File: src/rtl/ahb_to_apb_bridge_pkg.sv
// Shared definitions for the AHB-Lite to APB bridge: FSM states, AHB codes and APB4 helpers.
// The optional APB4 sideband (PSTRB/PPROT) is enabled with the AHB2APB_APB4_EN macro.
package ahb_to_apb_bridge_pkg;

    typedef enum logic [2:0] {
        StIdle   = 3'd0,
        StWWait  = 3'd1,
        StSetup  = 3'd2,
        StAccess = 3'd3,
        StErr1   = 3'd4,
        StErr2   = 3'd5
    } bridge_state_e;

    localparam logic [1:0] HtransIdle   = 2'b00;
    localparam logic [1:0] HtransBusy   = 2'b01;
    localparam logic [1:0] HtransNonseq = 2'b10;
    localparam logic [1:0] HtransSeq    = 2'b11;

    localparam logic HrespOkay  = 1'b0;
    localparam logic HrespError = 1'b1;

    localparam logic [2:0] HsizeByte = 3'b000;
    localparam logic [2:0] HsizeHalf = 3'b001;
    localparam logic [2:0] HsizeWord = 3'b010;

    // HPROT[0] is data/opcode (inverted into PPROT[2]), HPROT[1] is privileged.
    function automatic logic [2:0] apb4_pprot(input logic [3:0] hprot);
        return {~hprot[0], 1'b0, hprot[1]};
    endfunction

    function automatic logic is_ahb_active(input logic [1:0] htrans);
        return (htrans == HtransNonseq) || (htrans == HtransSeq);
    endfunction

endpackage

File: src/rtl/ahb_apb_strb_gen.sv
// Combinational APB4 byte-strobe generator from AHB size and low address bits.
// Only instantiated when AHB2APB_APB4_EN is defined; reads always produce an all-zero strobe.
module ahb_apb_strb_gen
    import ahb_to_apb_bridge_pkg::*;
(
    input  logic [2:0] hsize_i,
    input  logic [1:0] addr_lo_i,
    input  logic       write_i,
    output logic [3:0] pstrb_o
);

    logic [3:0] strb_byte;
    logic [3:0] strb_half;

    always_comb begin
        strb_byte = 4'b0001 << addr_lo_i;
        strb_half = 4'b0011 << {addr_lo_i[1], 1'b0};
    end

    always_comb begin
        pstrb_o = 4'b0000;
        if (write_i) begin
            unique case (hsize_i)
                HsizeByte: pstrb_o = strb_byte;
                HsizeHalf: pstrb_o = strb_half;
                HsizeWord: pstrb_o = 4'b1111;
                // Wider than the 32-bit bus: treat as a full-word access.
                default:   pstrb_o = 4'b1111;
            endcase
        end
    end

endmodule

File: src/rtl/ahb_to_apb_bridge.sv
// AHB-Lite slave to APB master bridge; stalls AHB for the whole APB transfer and maps PSLVERR
// to a two-cycle AHB ERROR response. Define AHB2APB_APB4_EN to add the PSTRB/PPROT outputs.
module ahb_to_apb_bridge
    import ahb_to_apb_bridge_pkg::*;
#(
    parameter int unsigned ADDR_WIDTH = 16
) (
    input  logic                  HCLK,
    input  logic                  HRESET,
    input  logic                  HSEL,
    input  logic [ADDR_WIDTH-1:0] HADDR,
    input  logic [1:0]            HTRANS,
    input  logic [2:0]            HSIZE,
    input  logic [3:0]            HPROT,
    input  logic                  HWRITE,
    input  logic                  HREADY,
    input  logic [31:0]           HWDATA,
    output logic                  HREADYOUT,
    output logic                  HRESP,
    output logic [31:0]           HRDATA,
    output logic                  PSEL,
    output logic                  PENABLE,
    output logic [ADDR_WIDTH-1:0] PADDR,
    output logic                  PWRITE,
    output logic [31:0]           PWDATA,
`ifdef AHB2APB_APB4_EN
    output logic [3:0]            PSTRB,
    output logic [2:0]            PPROT,
`endif
    input  logic [31:0]           PRDATA,
    input  logic                  PREADY,
    input  logic                  PSLVERR
);

    bridge_state_e         state_q, state_d;
    logic                  psel_q, psel_d;
    logic                  penable_q, penable_d;
    logic                  hreadyout_q, hreadyout_d;
    logic                  hresp_q, hresp_d;
    logic [ADDR_WIDTH-1:0] paddr_q, paddr_d;
    logic                  pwrite_q, pwrite_d;
    logic [31:0]           pwdata_q, pwdata_d;
    logic [31:0]           hrdata_q, hrdata_d;
    logic                  trans;
    logic                  accept;
    logic                  unused_bits;

    assign trans  = HSEL & is_ahb_active(HTRANS) & HREADY;
    assign accept = trans & ((state_q == StIdle) || (state_q == StErr2));

`ifdef AHB2APB_APB4_EN
    logic [3:0] pstrb_q, pstrb_d;
    logic [2:0] pprot_q, pprot_d;
    logic [3:0] strb_gen;

    ahb_apb_strb_gen u_strb_gen (
        .hsize_i   (HSIZE),
        .addr_lo_i (HADDR[1:0]),
        .write_i   (HWRITE),
        .pstrb_o   (strb_gen)
    );

    always_comb begin
        pstrb_d = pstrb_q;
        pprot_d = pprot_q;
        if (accept) begin
            pstrb_d = strb_gen;
            pprot_d = apb4_pprot(HPROT);
        end
    end

    always_ff @(posedge HCLK) begin
        if (HRESET) begin
            pstrb_q <= 4'b0000;
            pprot_q <= 3'b000;
        end else begin
            pstrb_q <= pstrb_d;
            pprot_q <= pprot_d;
        end
    end

    assign PSTRB       = pstrb_q;
    assign PPROT       = pprot_q;
    assign unused_bits = ^{HTRANS[0], HPROT[3:2]};
`else
    assign unused_bits = ^{HTRANS[0], HSIZE, HPROT};
`endif

    // Next state plus all bus outputs, which are registered from the next state.
    always_comb begin
        state_d  = state_q;
        paddr_d  = paddr_q;
        pwrite_d = pwrite_q;
        pwdata_d = pwdata_q;
        hrdata_d = hrdata_q;

        unique case (state_q)
            StIdle, StErr2: begin
                if (accept) begin
                    paddr_d  = HADDR;
                    pwrite_d = HWRITE;
                    state_d  = HWRITE ? StWWait : StSetup;
                end else begin
                    state_d = StIdle;
                end
            end
            StWWait: begin
                pwdata_d = HWDATA;
                state_d  = StSetup;
            end
            StSetup: begin
                state_d = StAccess;
            end
            StAccess: begin
                if (PREADY) begin
                    if (!pwrite_q) begin
                        hrdata_d = PRDATA;
                    end
                    state_d = PSLVERR ? StErr1 : StIdle;
                end
            end
            StErr1: begin
                state_d = StErr2;
            end
            default: begin
                state_d = StIdle;
            end
        endcase

        psel_d      = (state_d == StSetup) || (state_d == StAccess);
        penable_d   = (state_d == StAccess);
        hreadyout_d = (state_d == StIdle) || (state_d == StErr2);
        hresp_d     = ((state_d == StErr1) || (state_d == StErr2)) ? HrespError : HrespOkay;
    end

    always_ff @(posedge HCLK) begin
        if (HRESET) begin
            state_q     <= StIdle;
            psel_q      <= 1'b0;
            penable_q   <= 1'b0;
            hreadyout_q <= 1'b1;
            hresp_q     <= HrespOkay;
            paddr_q     <= '0;
            pwrite_q    <= 1'b0;
            pwdata_q    <= 32'h0;
            hrdata_q    <= 32'h0;
        end else begin
            state_q     <= state_d;
            psel_q      <= psel_d;
            penable_q   <= penable_d;
            hreadyout_q <= hreadyout_d;
            hresp_q     <= hresp_d;
            paddr_q     <= paddr_d;
            pwrite_q    <= pwrite_d;
            pwdata_q    <= pwdata_d;
            hrdata_q    <= hrdata_d;
        end
    end

    assign HREADYOUT = hreadyout_q;
    assign HRESP     = hresp_q;
    assign HRDATA    = hrdata_q;
    assign PSEL      = psel_q;
    assign PENABLE   = penable_q;
    assign PADDR     = paddr_q;
    assign PWRITE    = pwrite_q;
    assign PWDATA    = pwdata_q;

endmodule
File: config.mk
export PLATFORM = asap7
export DESIGN_NAME = ahb_to_apb_bridge
export DESIGN_NICKNAME = d
export VERILOG_FILES = /design/src/rtl/ahb_to_apb_bridge_pkg.sv /design/src/rtl/ahb_apb_strb_gen.sv /design/src/rtl/ahb_to_apb_bridge.sv
export SDC_FILE = /design/constraint.sdc
export NUM_CORES = 1
export LEC_CHECK = 0
export ABC_CLOCK_PERIOD_IN_PS = 625
export BUFFER_PORTS_ARGS = -buffer_cell BUFx2_ASAP7_75t_R
export CORE_UTILIZATION = 50
export CORNER = WC
export DETAILED_ROUTE_END_ITERATION = 10
export HOLD_SLACK_MARGIN = 12.0
export PLACE_DENSITY_LB_ADDON = 0.2
export SLEW_MARGIN = 30
export SYNTH_ARGS = -nofsm -noshare
export SYNTH_HDL_FRONTEND = slang
export SYNTH_SLANG_ARGS = --single-unit
File: constraint.sdc
# times in ps, capacitances in fF
create_clock -name HCLK -period 625 [get_ports HCLK]
set_input_delay 125 -clock HCLK [delete_from_list [all_inputs] [get_ports HCLK]]
set_output_delay 125 -clock HCLK [all_outputs]
set_load 5 [all_outputs]
==> results.md <==
* Status: complete, no violations
* Logic pwr share at 18.2%
* Switching Share at 26.57%
* Cell family contributing the most delay on the critical path: flip-flops
* DRT Pass-1 Iters at 3
* Total grt overflow at 0
* Asr flop ratio synth at 0%
* DRC at 0
* # nets final at 645
* TritonCTS clock tree: built
* Leak Pwr at 929.8 nW
* Period minus WS final at 418.3 ps
* Syn_area_per_cell at 0.1257 um2
* Gpl congestion at 0.5420
* Vias in the first global route at 3677
* DR WL M4 at 129 um
* DR vias/cell at 6.051
* TNS Setup at 0 ps
* Post-synthesis net count at 563
* CTS Buffer Depth at 2
* CP max-delay cell: DFFHQNx1
* Worst-path cell chain: XNOR2x2 > NAND2x1 > OA211x2
* DRT M2 WL at 412 um
* Setup violators final at 0
* # Max-Cap Violations at 0
* Setup Skew at 6.197 ps
* Flop pwr share at 53.0%
* Routed length on M3 at 445 um
* Core box area at 113.7 um2
* Largest net degree at the start of global routing at 65
* Worst-path maximum fanout at 19
* Peak supply drop at 0.001878 V
* Synth Register Bits at 86
* GR Util All Layers at 7.804%
* Final non-filler cell total at 632
* Worst EP arrival at 489 ps
* Drt wl/cell at 1.706 um
* Syn-to-layout area delta at 11.35%
* Internal power at 0.0001942 W
* CP Capture Type: flop
* Share of total power in the clock network at 28.8%
* Synth area leader: DFFHQNx1
* DP Worst Slack at 164.4 ps
* Post-synthesis sequential area ratio at 42.72%
* Chip height at 12.84 um
* Worst reg2reg setup slack at 207 ps
* Root buffer cell: BUFx4
* Top area cells in the synthesized netlist: DFFHQNx1 (43%), OA211x2 (16%), NAND2x1 (9.7%)
* Worst-margin pin slew at 193.3 ps
* Total power at 0.0002658 W
* DR vias at 3824
* Starting Density at 51.62%
* Post-synth top area share at 42.72%
* Placed insts at 612
* Max-Slew Margin vs Limit at 39.59%
* Switch Pwr at 0.00007063 W
* Cts bufs inserted at 9
* Final Max Slew Viols at 0
* CP max stage delay at 117 ps
* Layout cell share with drive strength beyond 1 at 51.81%
* CP startpoint kind: flop
* I/O pins at 181
* Fmax achieved at 2391 MHz
* Syn Inst Count at 467
* Setup Buffers After CTS at 0
* Worst Path Required at 696 ps
* Reg clk slew, reported paths at 38 ps
* Port Buf Inserts at 172
* Worst Hold Class: input pin to flop
* CTS resizes at 0
* RSZ-0062 raised after global routing: no
* WS Path Type: flop to flop
* Number of diodes at 0
* Routed Wire Length at 1078 um
* Initial DRC Count at 129
* Pwr Density at 4066 nW/um2
* H-tree depth at 3
* Cell Area, Synth at 58.70 um2
* First-pass GRT wire length at 1677 um
* Unique cell type count in the Yosys netlist at 26
* Final hold viol count at 0
* WP buf/inv at 0
* Fin crit share at 66.92%
* Synth Warn # at 1
* Core Rows at 39
* DIE AREA at 164.7 um2
* Die width at 12.84 um
* Setup ws final at 206.7 ps
* Post-CTS Hold Fix Bufs at 0
* ANT nets after route at 0
* Clock sink count at 86
* Top_reg_cell synth: DFFHQNx1
* Hpwl dp at 785.8 um
* Worst skew pair latency at 92 ps
[cell usage after synthesis, types with 2 or more instances]
master / instances
OR5x1: 2
INVx2: 2
DFFHQNx1: 86
BUFx12f: 3
BUFx2: 52
NAND2x1: 65
NOR2x1: 2
BUFx6f: 25
AO21x1: 17
OA211x2: 83
AND3x1: 2
BUFx4f: 3
BUFx3: 25
INVx1: 88
[stage by stage]
stage | utilization, % | hold slack (ps) | cell area, um2
finish | 57.47 | 62.36 | 65.36
floorplan | - | 128.7 | 58.70
global route | 57.47 | 56.28 | 65.36
CTS | 57.01 | 59.93 | 64.84
detailed placement | 55.53 | 117.2 | 63.15
global placement | 55.53 | 117.0 | 63.15
[metal layers]
layer | up-vias | part of all wire [%] | global-route usage [%]
M7 | - | 0 | 0
M6 | 0 | 0 | 0
M5 | 0 | 8.3 | 4.715
M4 | 108 | 12 | 4.639
M3 | 255 | 41 | 12.78
M2 | 1890 | 38 | 16.97
M1 | 1571 | - | -
[final timing paths]
path / start / end / cells past startpoint
setup reg to reg: state_q[0]$_SDFF_PP0_ / PADDR[4]$_SDFFE_PP0P_ / 3
setup / recovery: state_q[0]$_SDFF_PP0_ / PADDR[4]$_SDFFE_PP0P_ / 3
hold reg to reg: PWRITE$_SDFFE_PP0P_ / PWRITE$_SDFFE_PP0P_ / 2
hold / removal: HRESET / state_q[2]$_SDFF_PP0_ / 2
[cells in the final DEF (no fill, tap or decap), types with 2 or more instances in the layout]
cell type / synthesis / final
OR5x1: 2 / 2
BUFx5: 0 / 2
BUFx3: 25 / 2
NAND2x1: 65 / 65
INVx2: 2 / 3
BUFx2: 52 / 173
AO21x1: 17 / 17
BUFx4f: 3 / 3
NOR2x1: 2 / 2
BUFx6f: 25 / 2
BUFx4: 0 / 9
INVx3: 1 / 3
INVx1: 88 / 87
OA211x2: 83 / 83
AND3x1: 2 / 2
BUFx10: 0 / 2
DFFHQNx1: 86 / 86
[flip-flops by register name, indices dropped and copies added (netlist names)]
| register | cells |
|---|---|
| HRDATA | 32 |
| PWDATA | 32 |
| PENABLE | 1 |
| state_q | 3 |
| HREADYOUT | 1 |
| PWRITE | 1 |
| PADDR | 16 |
[cells by family after synthesis]
kind of cell	share of synthesized area (%)
xor+xnor	0.2732
simple gates	11.85
compound gates	19.95
buf+inv	25.21
flops	42.72
[power by group through the flow]
| stage | combinational, W | clock [W] | sequential, W |
|---|---|---|---|
| finish | 0.0000484 | 0.0000765 | 0.000141 |
| global route | 0.0000507 | 0.0000824 | 0.000141 |
| CTS | 0.0000482 | 0.0000780 | 0.000141 |
| detailed placement | 0.0000480 | 0 | 0.000146 |
| global placement | 0.0000476 | 0 | 0.000146 |
| floorplan | 0.0000400 | 0 | 0.000146 |
[layout make-up]
cell class              instances  area [um2]
repair buffers                179       13.44
clock inverters                 2      0.1458
flip-flops and latches         86       25.08
fillers                       643       48.36
inverters                      91       4.053
multi-input cells             182       18.82
well taps                      78       2.274
clock buffers                  14       1.545
Power figures use the tool's default switching activity.
